`config.mk`:
```
export PLATFORM = ihp-sg13g2
export DESIGN_NAME = pipeline_stall_ctrl
export DESIGN_NICKNAME = d
export VERILOG_FILES = /design/src/rtl/pipeline_stall_ctrl_pkg.sv /design/src/rtl/pipeline_stall_ctrl_sat_counter32.sv /design/src/rtl/pipeline_stall_ctrl.sv
export SDC_FILE = /design/constraint.sdc
export NUM_CORES = 1
export LEC_CHECK = 0
export ABC_AREA = 1
export BUFFER_PORTS_ARGS = -buffer_cell sg13g2_buf_2
export CAP_MARGIN = 20
export CORE_MARGIN = 20
export CORE_UTILIZATION = 33
export DETAILED_ROUTE_END_ITERATION = 10
export HOLD_SLACK_MARGIN = 0.06
export PLACE_DENSITY_LB_ADDON = 0.1
export SLEW_MARGIN = 25
export SYNTH_ARGS = -nofsm -noshare
export SYNTH_HDL_FRONTEND = slang
export SYNTH_HIERARCHICAL = 1
export SYNTH_SLANG_ARGS = --single-unit
```
`constraint.sdc`:
```
create_clock -name clk -period 1.3 [get_ports clk]
set_input_delay 0.195 -clock clk [delete_from_list [all_inputs] [get_ports clk]]
set_output_delay 0.195 -clock clk [all_outputs]
set_load 0.1 [all_outputs]
```
`src/rtl/pipeline_stall_ctrl_pkg.sv`:
```
// Shared types for the pipeline stall/flush controller.
// hz_state_t tracks whether any cache request is still outstanding.
package types;

  typedef enum logic {
    RUN  = 1'b0,
    WAIT = 1'b1
  } hz_state_t;

  localparam int unsigned NUM_PERF = 4;

endpackage

```
`src/rtl/pipeline_stall_ctrl_sat_counter32.sv`:
```
// 32-bit event counter that sticks at all-ones instead of wrapping.
module sat_counter32 (
  input  logic        clk,
  input  logic        rst,
  input  logic        inc,
  output logic [31:0] count
);

  logic [31:0] count_q, count_d;

  always_comb begin
    count_d = count_q;
    if (inc && (count_q != 32'hFFFF_FFFF)) begin
      count_d = count_q + 32'd1;
    end
  end

  always_ff @(posedge clk) begin
    if (rst) begin
      count_q <= 32'd0;
    end else begin
      count_q <= count_d;
    end
  end

  assign count = count_q;

endmodule

```
`src/rtl/pipeline_stall_ctrl.sv`:
```
// Load-enable/flush generator: freezes the pipeline until all cache requests respond.
// Define PIPE_PERF_EN to build the four saturating performance counters.
module pipeline_stall_ctrl
  import types::*;
(
  input  logic        clk,
  input  logic        rst,
  input  logic        imem_read,
  input  logic        imem_resp,
  input  logic        dmem_read,
  input  logic        dmem_write,
  input  logic        dmem_resp,
  input  logic        br_redirect,
  output logic        imem_read_gated,
  output logic        dmem_read_gated,
  output logic        dmem_write_gated,
  output logic        pc_ld,
  output logic        ifid_ld,
  output logic        idex_ld,
  output logic        exmem_ld,
  output logic        memwb_ld,
  output logic        ifid_flush,
  output logic        idex_flush,
  output logic [31:0] stall_cycles,
  output logic [31:0] istall_cycles,
  output logic [31:0] dstall_cycles,
  output logic [31:0] flush_count
);

  hz_state_t state_q, state_d;
  logic      i_done_q, i_done_d;
  logic      d_done_q, d_done_d;
  logic      redirect_pend_q, redirect_pend_d;
  logic      i_done_eff, d_done_eff;
  logic      i_ok, d_ok, advance, flush;

  // Done flags can only be set while stalled, so qualifying them with WAIT is free.
  assign i_done_eff = i_done_q && (state_q == WAIT);
  assign d_done_eff = d_done_q && (state_q == WAIT);

  assign i_ok    = !imem_read || imem_resp || i_done_eff;
  assign d_ok    = !(dmem_read || dmem_write) || dmem_resp || d_done_eff;
  assign advance = i_ok && d_ok;
  assign flush   = advance && (br_redirect || redirect_pend_q);

  always_comb begin
    state_d          = state_q;
    i_done_d         = i_done_q;
    d_done_d         = d_done_q;
    redirect_pend_d  = redirect_pend_q;
    pc_ld            = 1'b0;
    ifid_ld          = 1'b0;
    idex_ld          = 1'b0;
    exmem_ld         = 1'b0;
    memwb_ld         = 1'b0;
    ifid_flush       = 1'b1;
    idex_flush       = 1'b1;
    imem_read_gated  = 1'b0;
    dmem_read_gated  = 1'b0;
    dmem_write_gated = 1'b0;

    if (advance) begin
      state_d         = RUN;
      i_done_d        = 1'b0;
      d_done_d        = 1'b0;
      redirect_pend_d = 1'b0;
    end else begin
      state_d         = WAIT;
      i_done_d        = i_done_q || imem_resp;
      d_done_d        = d_done_q || dmem_resp;
      redirect_pend_d = redirect_pend_q || br_redirect;
    end

    if (!rst) begin
      pc_ld            = advance;
      ifid_ld          = advance;
      idex_ld          = advance;
      exmem_ld         = advance;
      memwb_ld         = advance;
      ifid_flush       = flush;
      idex_flush       = flush;
      imem_read_gated  = imem_read && !i_done_eff;
      dmem_read_gated  = dmem_read && !d_done_eff;
      dmem_write_gated = dmem_write && !d_done_eff;
    end
  end

  always_ff @(posedge clk) begin
    if (rst) begin
      state_q         <= RUN;
      i_done_q        <= 1'b0;
      d_done_q        <= 1'b0;
      redirect_pend_q <= 1'b0;
    end else begin
      state_q         <= state_d;
      i_done_q        <= i_done_d;
      d_done_q        <= d_done_d;
      redirect_pend_q <= redirect_pend_d;
    end
  end

`ifdef PIPE_PERF_EN
  logic [NUM_PERF-1:0] perf_inc;
  logic [31:0]         perf_cnt [NUM_PERF];

  assign perf_inc = {flush, !d_ok, !i_ok, !advance};

  genvar gi;
  generate
    for (gi = 0; gi < NUM_PERF; gi++) begin : g_perf
      sat_counter32 u_cnt (
        .clk   (clk),
        .rst   (rst),
        .inc   (perf_inc[gi]),
        .count (perf_cnt[gi])
      );
    end
  endgenerate

  assign stall_cycles  = perf_cnt[0];
  assign istall_cycles = perf_cnt[1];
  assign dstall_cycles = perf_cnt[2];
  assign flush_count   = perf_cnt[3];
`else
  assign stall_cycles  = 32'h0;
  assign istall_cycles = 32'h0;
  assign dstall_cycles = 32'h0;
  assign flush_count   = 32'h0;
`endif

endmodule

```
==> impl_results.md, run 1 <==
- Last weighted congestion value of the routability-driven placer: 0.5990
- First-pass GRT wire length: 5385 um
- Share of the synthesized area in the top cell type: 68.91%
- Cell type with the highest aggregate area in the netlist: sg13g2_buf_1
- Synthesized-area fraction occupied by ao, oa, aoi and oai cells: 0%
- Data arrival time of the worst path: 0.90 ns
- Commonest non-fill, non-tap cell in the layout: sg13g2_tielo
- Synth top area cells: sg13g2_buf_1 (69%), sg13g2_dfrbpq_1 (14%), sg13g2_nand2_2 (3.1%)
- Post-route DRC violation count: 0
- CP startpoint kind: flop
- Total power density per cell area: 705.6 nW/um^2
- Worst min-delay path startpoint: dmem_resp
- Worst-case clock skew: 0.001844 ns
- Via count of the first global-routing pass: 522
- Average instance area after synthesis: 8.593 um^2
- Port Buffers: 17
- Max-slew violation total from the final report: 0
- Residual overflow from global routing: 0
- Die outline width: 105.2 um
- Netlist cell types: 16
- Number of vias per cell: 2.411
- Normalized max-slew margin: 91.19%
- Fillcell total: 266
- TritonCTS buffer count: 3
- DP Area: 1540 um^2
- R2R Setup Slk: 0.63 ns
- Wire length per cell after detailed routing: 24.32 um
- Detailed Route WL: 4377 um
- Clock transition time at the flip-flop clock pins of the worst setup and hold paths: 0.03 ns
- Number of top-level pins: 146
- Path type of the worst min-delay path: input port to flop
- Worst Setup SP: state_q$_SDFF_PP0_
- Starting utilization of the core area: 35.74%
- Sequential area share after synthesis: 13.99%
- Post-route minimum period: 1.093 ns
- WL Metal3: 2270 um
- Antenna Violating Nets Remaining: 0
- Largest net degree at the start of global routing: 6
- Type of the worst setup path: flop to output pin
- Pins over their fanout limit: 0
- CTS root buf: sg13g2_buf_2
- Summed negative setup slack over all endpoints: 0 ns
- Multi-input gate area in the final layout: 203.2 um^2
- TritonCTS clock tree: done
- Die boundary height: 105.2 um
- Synth-to-Final Area Change: 11.92%
- Static leakage power: 0.1464 uW
- Well tap count: 0
- Xor-xnor portion of the synthesized cell area: 0%
- Largest voltage drop on the vdd net: 3.440 mV
- Area of the core: 3919 um^2
- Endpoint kind of the worst setup timing path: output pin
- Worst Reg-to-Reg Cells: 5
- Skew-Pair Late Insertion Delay: 0.13 ns
- Share of post-route cells with drive strength above 1: 16.11%
- Number of antenna violations at the first check in global routing: 0
- Hold-fix buffers, CTS: 0
- MaxCap Viol Count: 0
- Result of the run: finished clean
- Buffers inserted during post-CTS setup optimization: 0
- Dominant combinational cell family by area after synthesis: buffers and inverters
- Final setup violation count: 0
- Critical R2R Launch: state_q$_SDFF_PP0_
- Routed length on Metal2: 2107 um
- Global Route Usage Sum: 5.067%
- Required @ worst endpoint: 1.11 ns
- WL Metal4: 0 um
- Final worst path period share: 84.06%
- Final Hold Fails: 0
- Slew at the pin closest to its max-slew limit: 0.2210 ns
- Simple-gate area share of the yosys netlist: 13.99%
- Achievable frequency: 915.1 MHz
- Sink Count: 4
- DRC violation total after the first TritonRoute iteration: 7
- # diodes: 0
- Number of iterations in the first detailed-routing pass: 2
- Mapped Cells: 163
- Setup repair after global routing missed its margin: no
- Post-synthesis register bit count: 4
- Via count of the routed design: 434
- Standard-cell rows: 16
- H-tree level count: 1
- Commonest non-fill, non-tap cells in the layout: sg13g2_tielo (128), sg13g2_buf_2 (20), sg13g2_nand2_2 (5), sg13g2_dfrbpq_1 (4), sg13g2_tiehi (4)
- Nets: 190
- Yosys synthesis warning count: 3
- Portion of netlist area occupied by mux cells: 0%
- Post-route standard cell area excluding fillers: 1568 um^2
- Maximum buffer depth of the clock tree: 2
- Die Footprint: 11060 um^2
- Min-Delay Path Depth: 4
- Post-detail-place hpwl: 4233 um
- Register area: 196.0 um^2
- Crit Path Max Fanout: 5
- Cell area after synthesis: 1401 um^2
- Post-cts resize count: 0
-- final timing paths --
kind,endpoint
setup reg to reg,i_done_q$_SDFF_PP0_
setup / recovery,pc_ld
hold reg to reg,d_done_q$_SDFF_PP0_
hold / removal,d_done_q$_SDFF_PP0_
-- state kept, by name (all words and copies together), names as in the netlist --
| name | cells |
|---|---|
| d_done_q | 1 |
| i_done_q | 1 |
| state_q | 1 |
| redirect_pend_q | 1 |
-- worst max-delay path, cell delays in order, from the launching register on --
cell and delay (ns):
sg13g2_dfrbpq_1 0.19, sg13g2_nand2_1 0.10, sg13g2_nand2_2 0.06, sg13g2_nand2_2 0.06, sg13g2_nor2_2 0.10, sg13g2_buf_2 0.24
-- power by group --
part / internal [uW] / switching (uW) / total, uW
clock: 44.9 / 28.7 / 73.7
sequential: 175 / 2.03 / 177
combinational: 28.8 / 826 / 855
total: 249 / 857 / 1110
-- routing by layer --
layer | part of all wire [%] | vias to the layer above | global-route usage [%]
Metal4 | 0 | 0 | 0
Metal2 | 48 | 172 | 11.66
Metal1 | - | 262 | -
Metal3 | 52 | 0 | 8.931
Metal5 | 0 | - | 0
-- Yosys cell counts (all sizes together) --
cell,count
or2,1
nor2,2
tielo,1
nand2b,2
inv,4
and3,3
tiehi,1
buf,133
nand2,6
nor2b,4
nand3,2
dfrbpq,4
-- cells by family after synthesis --
kind of cell / Yosys count
buffers and inverters: 137
flip-flops: 4
other: 2
AND/OR/NAND/NOR: 20
-- final cells by class --
cell class / count / area share, %
clock buffers: 3 / 1.736
inverters: 4 / 1.852
multi-input cells: 20 / 12.96
flip-flops and latches: 4 / 12.50
tie cells: 132 / 61.11
repair buffers: 17 / 9.838
-- stage by stage --
step / hold WS [ns] / power [uW] / util, % / cells / setup slack (ns)
floorplan: 0.3276 / 1062 / - / 293 / -0.07925
global placement: 0.3515 / 1010 / 39.31 / 177 / 0.2971
detailed placement: 0.3512 / 1011 / 39.31 / 177 / 0.2786
CTS: 0.3127 / 1086 / 40.00 / 180 / 0.1945
global route: 0.3227 / 1138 / 40.00 / 180 / 0.1131
finish: 0.3071 / 1106 / 40.00 / 180 / 0.2072
(Power assumes the default switching activity.)
==> inputs of run 2 (changes only) <==
--- a/config.mk
+++ b/config.mk
@@ -5,11 +5,11 @@
 export SDC_FILE = /design/constraint.sdc
 export NUM_CORES = 1
 export LEC_CHECK = 0
-export ABC_AREA = 1
+export ABC_AREA = 0
 export BUFFER_PORTS_ARGS = -buffer_cell sg13g2_buf_2
 export CAP_MARGIN = 20
 export CORE_MARGIN = 20
-export CORE_UTILIZATION = 33
+export CORE_UTILIZATION = 27
 export DETAILED_ROUTE_END_ITERATION = 10
 export HOLD_SLACK_MARGIN = 0.06
 export PLACE_DENSITY_LB_ADDON = 0.1
==> constraint.sdc (replaced) <==
create_clock -name clk -period 0.9 [get_ports clk]
set_input_delay 0.135 -clock clk [delete_from_list [all_inputs] [get_ports clk]]
set_output_delay 0.135 -clock clk [all_outputs]
set_load 0.1 [all_outputs]
==> run 2 against run 1 <==
  * Combinational power rose by 57%
  * Routed wire length rose by 3.5%
  * Clock skew barely moved
  * Largest power group unchanged
  * First-iteration DRC count rose to 3.4 times the previous value
  * Sequential power rose by 46%
  * Flip-flop and latch count did not move
  * Count of clock-buffer cells in the layout rose by 1
  * The run now ends with setup timing unresolved
  * Global-route usage fell by 0.25 points
  * Critical endpoint unchanged
  * Worst hold slack got worse by 0.13 ns
  * Sequential share of layout area fell by 2.2 points
  * Non-clock buffer count rose by 7
==> impl_results.md, run 2 <==
- Detailed Route WL: 4530 um
- CTS root buf: sg13g2_buf_4
- Number of iterations in the first detailed-routing pass: 3
- Global Route Usage Sum: 4.818%
- Nets: 193
- Cell area after synthesis: 1354 um^2
- Area of the core: 4801 um^2
- Data arrival time of the worst path: 0.91 ns
- Via count of the routed design: 445
- Summed negative setup slack over all endpoints: -0.9493 ns
- DP Area: 1794 um^2
- Maximum buffer depth of the clock tree: 2
- Endpoint of the worst-slack reg-to-reg timing path: d_done_q$_SDFF_PP0_
- Die boundary height: 110.8 um
- Synthesized-area fraction occupied by ao, oa, aoi and oai cells: 3.080%
- Clock transition time at the flip-flop clock pins of the worst setup and hold paths: 0.03 ns
- Dominant combinational cell family by area after synthesis: buffers and inverters
- Worst-case clock skew: 0.001470 ns
- Endpoint kind of the worst setup timing path: output pin
- Commonest non-fill, non-tap cells in the layout: sg13g2_tielo (128), sg13g2_buf_1 (7), sg13g2_buf_2 (7), sg13g2_buf_16 (7)
- Antenna Violating Nets Remaining: 0
- Xor-xnor portion of the synthesized cell area: 0%
- Pins over their fanout limit: 0
- Die outline width: 110.8 um
- Setup WS post-layout: -0.1406 ns
- H-tree level count: 1
- Max-slew violation total from the final report: 0
- Min-Delay Path Depth: 3
- Final Hold Fails: 0
- Commonest non-fill, non-tap cell in the layout: sg13g2_tielo
- Total power: 1781 uW
- Path type of the worst min-delay path: input port to flop
- R2R Setup Slk: 0.19 ns
- Largest voltage drop on the vdd net: 4.911 mV
- MaxCap Viol Count: 0
- Share of the synthesized area in the top cell type: 71.32%
- Last weighted congestion value of the routability-driven placer: 0.6222
- Mapped Cells: 159
- Minimum hold slack: 0.1735 ns
- Normalized max-slew margin: 95.02%
- Largest net degree at the start of global routing: 6
- TritonCTS buffer count: 3
- Portion of netlist area occupied by mux cells: 0%
- Violated checks: setup timing
- Critical R2R Launch: state_q$_SDFF_PP0_
- Post-route standard cell area excluding fillers: 1920 um^2
- Synth-to-Final Area Change: 41.82%
- Sequential area share after synthesis: 14.48%
- Netlist cell types: 14
- Well tap count: 0
- Final worst path period share: 115.6%
- Most frequent cells after synthesis: sg13g2_buf_1 (133), sg13g2_nor2_1 (5), sg13g2_dfrbpq_1 (4)
- Total power density per cell area: 928.0 nW/um^2
- Static leakage power: 0.1894 uW
- Slew at the pin closest to its max-slew limit: 0.1248 ns
- Type of the worst setup path: flop to output pin
- Starting utilization of the core area: 28.19%
- Number of antenna violations at the first check in global routing: 0
- Crit Path Max Fanout: 5
- Yosys synthesis warning count: 3
- Worst Reg-to-Reg Cells: 4
- Achievable frequency: 961.0 MHz
- Average instance area after synthesis: 8.513 um^2
- Number of placed instances, taps included: 177
- Post-route DRC violation count: 0
- DRC violation total after the first TritonRoute iteration: 24
- First-pass GRT wire length: 5853 um
- Standard-cell rows: 18
- # diodes: 0
- Worst min-delay path startpoint: imem_resp
- Post-detail-place hpwl: 4226 um
- Required @ worst endpoint: 0.76 ns
- Result of the run: complete, but fails checks
- Residual overflow from global routing: 0
- Sink Count: 4
- Synth top area cells: sg13g2_buf_1 (71%), sg13g2_dfrbpq_1 (14%), sg13g2_nor2_1 (2.7%)
- Cell type with the highest aggregate area in the netlist: sg13g2_buf_1
- Simple-gate area share of the yosys netlist: 10.05%
- Share of post-route cells with drive strength above 1: 15.22%
- Via count of the first global-routing pass: 564
- Port Buffers: 17
- Dominant register cell in the synthesized netlist: sg13g2_dfrbpq_1
- Final setup violation count: 7
- Post-synthesis register bit count: 4
- Number of top-level pins: 146
- CP startpoint kind: flop
- Most used standard cell by instance count after synthesis: sg13g2_buf_1
- TritonCTS clock tree: done
- Post-route minimum period: 1.041 ns
- Die Footprint: 12280 um^2
- Wire length per cell after detailed routing: 24.62 um
- Final cell count without fillers: 184
- Number of vias per cell: 2.418
- Setup repair after global routing missed its margin: yes
- Worst Hold End: i_done_q$_SDFF_PP0_
- Skew-Pair Late Insertion Delay: 0.16 ns
[run 2: how the worst max path moves through the flow]
stage | cells after the start | endpoint | from | slack (ns)
floorplan | 4 | idex_ld | d_done_q$_SDFF_PP0_ | -0.40
global placement | 6 | exmem_ld | dmem_read | -0.03
detailed placement | 6 | pc_ld | dmem_read | -0.04
CTS | 5 | pc_ld | state_q$_SDFF_PP0_ | -0.14
global route | 5 | memwb_ld | state_q$_SDFF_PP0_ | -0.19
finish | 5 | pc_ld | state_q$_SDFF_PP0_ | -0.14
[run 2: kinds of logic after synthesis]
logic type,Yosys count
compound gates,4
buf+inv,133
flops,4
other cells,2
simple gates,16
[run 2: what timing repair did]
item,4_1_cts,5_1_grt
gates resized for setup,7,2
setup buffers,3,0
pin swaps,2,3
hold buffers,0,0
setup endpoints to repair,9,10
cloned,0,0
[run 2: report_power, final]
part | switching [uW] | internal, uW
Combinational | 1210 | 128
Sequential | 4.39 | 255
Clock | 52.4 | 133
[run 2: area by class of cell]
class / count / area, um^2
Sequential cell: 4 / 197.8
Multi-Input combinational cell: 20 / 194.1
Tie cell: 132 / 958.0
Fill cell: 317 / 2881
Clock buffer: 4 / 50.80
Timing Repair Buffer: 24 / 518.9
[run 2: critical path, cell delays in order, from the launching register on]
cell and delay (ns):
sg13g2_dfrbpq_2 0.20, sg13g2_a21oi_2 0.06, sg13g2_a22oi_1 0.12, sg13g2_nor2b_2 0.16, sg13g2_buf_8 0.12, sg13g2_buf_16 0.09
[run 2: layer usage]
layer | GRT usage [%] | up-vias | wire length, um
Metal5 | 0 | - | 0
Metal4 | 0 | 0 | 1
Metal3 | 7.801 | 2 | 2169
Metal2 | 12.02 | 171 | 2359
Metal1 | - | 272 | -
[run 2: per-stage QoR]
step,util [%],setup WS [ns]
after floorplan,-,-0.4023
final,39.98,-0.1406
after global routing,39.98,-0.1917
after global placement,37.38,-0.03431
after detailed placement,37.38,-0.04405
after CTS,39.76,-0.1376
==> inputs of run 3 (changes only) <==
--- a/config.mk
+++ b/config.mk
@@ -12,7 +12,9 @@
 export CORE_UTILIZATION = 27
 export DETAILED_ROUTE_END_ITERATION = 10
 export HOLD_SLACK_MARGIN = 0.06
+export MAX_ROUTING_LAYER = Metal4
 export PLACE_DENSITY_LB_ADDON = 0.1
+export SKIP_LAST_GASP = 1
 export SLEW_MARGIN = 25
 export SYNTH_ARGS = -nofsm -noshare
 export SYNTH_HDL_FRONTEND = slang
==> run 3 against run 2 <==
  * Die area is the same
  * Maximum frequency is essentially flat
  * Largest power group unchanged
  * Clock power is essentially flat
  * The flow still finishes with violations (setup timing)
  * Count of clock-buffer cells in the layout is the same
  * Final cell count is the same
  * Worst hold slack is essentially flat
  * Highest routed layer unchanged
  * First-iteration DRC count shrank 4.2%
  * Cell area is the same
  * Worst setup slack gained 0.00062 ns
  * Sequential share of layout area is the same
  * Non-clock buffer count is the same
  * Routed wire length is essentially flat
==> impl_results.md, run 3 (same netlist as run 2, synthesis figures left out) <==
- Slowest cell on the critical path: sg13g2_dfrbpq_2
- Result of the run: complete, but fails checks
- Data arrival time of the worst path: 0.90 ns
- Final cell count without fillers: 184
- Static leakage power: 0.1894 uW
- H-tree level count: 1
- TritonCTS clock tree: done
- Setup repair after global routing missed its margin: yes
- Critical R2R Launch: state_q$_SDFF_PP0_
- Register area: 197.8 um^2
- Required @ worst endpoint: 0.76 ns
- Fin util: 39.98%
- Via count of the first global-routing pass: 564
- Post-route DRC violation count: 0
- Final worst path period share: 115.6%
- Minimum hold slack: 0.1736 ns
- Antenna Violating Nets Remaining: 0
- Number of top-level pins: 146
- Endpoint kind of the worst setup timing path: output pin
- Slew at the pin closest to its max-slew limit: 0.1248 ns
- Clock transition time at the flip-flop clock pins of the worst setup and hold paths: 0.03 ns
- Path type of the worst min-delay path: input port to flop
- Multi-input gate area in the final layout: 194.1 um^2
- Final setup violation count: 7
- MaxCap Viol Count: 0
- Violated checks: setup timing
- Detailed Route WL: 4527 um
- Post-detail-place hpwl: 4226 um
- Levels on crit path: 5
- Highest cell delay on the worst timing path: 0.20 ns
- CP startpoint kind: flop
- Number of vias per cell: 2.408
- Wire length per cell after detailed routing: 24.60 um
- Fillcell total: 317
- Die boundary height: 110.8 um
- Largest net degree at the start of global routing: 6
- Setup WS post-layout: -0.1400 ns
- Post-route minimum period: 1.040 ns
- Well tap count: 0
- Area of the core: 4801 um^2
- Total power density per cell area: 926.9 nW/um^2
- Total buffers and inverters traversed by the critical path: 2
- Residual overflow from global routing: 0
- Worst-case clock skew: 0.001731 ns
- Final Hold Fails: 0
- Number of placed instances, taps included: 177
- Number of iterations in the first detailed-routing pass: 3
- Starting utilization of the core area: 28.19%
- Total power: 1779 uW
- DRC violation total after the first TritonRoute iteration: 23
- Commonest non-fill, non-tap cells in the layout: sg13g2_tielo (128), sg13g2_buf_1 (7), sg13g2_buf_2 (7), sg13g2_buf_16 (7)
- Last weighted congestion value of the routability-driven placer: 0.7832
- Largest voltage drop on the vdd net: 4.911 mV
- Min-Delay Path Depth: 3
- Sink Count: 4
- Standard-cell rows: 18
- # diodes: 0
- Maximum buffer depth of the clock tree: 2
- Crit Path Max Fanout: 5
- Normalized max-slew margin: 95.02%
- R2R Setup Slk: 0.19 ns
- First-pass GRT wire length: 5868 um
- Max-slew violation total from the final report: 0
- Pins over their fanout limit: 0
- Die outline width: 110.8 um
- Die Footprint: 12280 um^2
- Nets: 193
- Port Buffers: 17
- Commonest non-fill, non-tap cell in the layout: sg13g2_tielo
- Worst Setup SP: state_q$_SDFF_PP0_
- Number of antenna violations at the first check in global routing: 0
- Skew-Pair Late Insertion Delay: 0.15 ns
- Type of the worst setup path: flop to output pin
- TritonCTS buffer count: 3
- Synth-to-Final Area Change: 41.82%
- Summed negative setup slack over all endpoints: -0.9449 ns
- Via count of the routed design: 443
- Share of post-route cells with drive strength above 1: 15.22%
- Achievable frequency: 961.6 MHz
- CTS root buf: sg13g2_buf_4
- Worst min-delay path startpoint: imem_resp
- CP delay by family, top: buffers and inverters
- Worst Reg-to-Reg Cells: 4
- Global Route Usage Sum: 6.730%
- Cell chain of the critical path: a21oi_2 > a22oi_1 > nor2b_2 > buf_8 > buf_16
run 3: cell counts in the layout (fill, tap and decap cells not counted):
No cell type changed its count.
run 3: metal layers:
| layer | wire length (um) | vias up | share of wire, % | track usage (%) |
|---|---|---|---|---|
| Metal5 | 0 | - | 0 | - |
| Metal4 | 1 | 0 | 0.022 | 0 |
| Metal2 | 2356 | 169 | 52 | 12.02 |
| Metal1 | - | 272 | - | - |
| Metal3 | 2169 | 2 | 48 | 7.801 |
run 3: cell type report:
class / instances / area share, %
Tie cell: 132 / 49.91
Timing Repair Buffer: 24 / 27.03
Sequential cell: 4 / 10.30
Multi-Input combinational cell: 20 / 10.11
Clock buffer: 4 / 2.646
run 3: worst reg2reg max path, stage delays in order, from the launching register on:
cell,delay [ns]
sg13g2_dfrbpq_2,0.19
sg13g2_a21oi_2,0.06
sg13g2_a22oi_1,0.10
sg13g2_buf_1,0.12
sg13g2_nor3_1,0.10
run 3: what timing repair did:
action,in CTS,in global routing
setup buffers,3,0
hold buffers,0,0
pin swaps,2,3
setup endpoints to repair,9,10
gates resized for setup,6,3
run 3: where the power goes:
group	total, uW	internal [uW]	switching, uW
combinational	1340	128	1210
sequential	259	255	4.42
clock	184	133	50.4
run 3: stage by stage:
stage	setup WS, ns	instance area [um^2]
final	-0.1400	1920
after global routing	-0.1917	1920
after CTS	-0.1376	1903
after detailed placement	-0.04405	1794
after global placement	-0.03431	1794
after floorplan	-0.4023	2373
run 3: path summary, 6_finish.rpt:
path | end
worst min-delay path | i_done_q$_SDFF_PP0_
worst min register to register | redirect_pend_q$_SDFF_PP0_
worst max-delay path | pc_ld
worst max register to register | d_done_q$_SDFF_PP0_
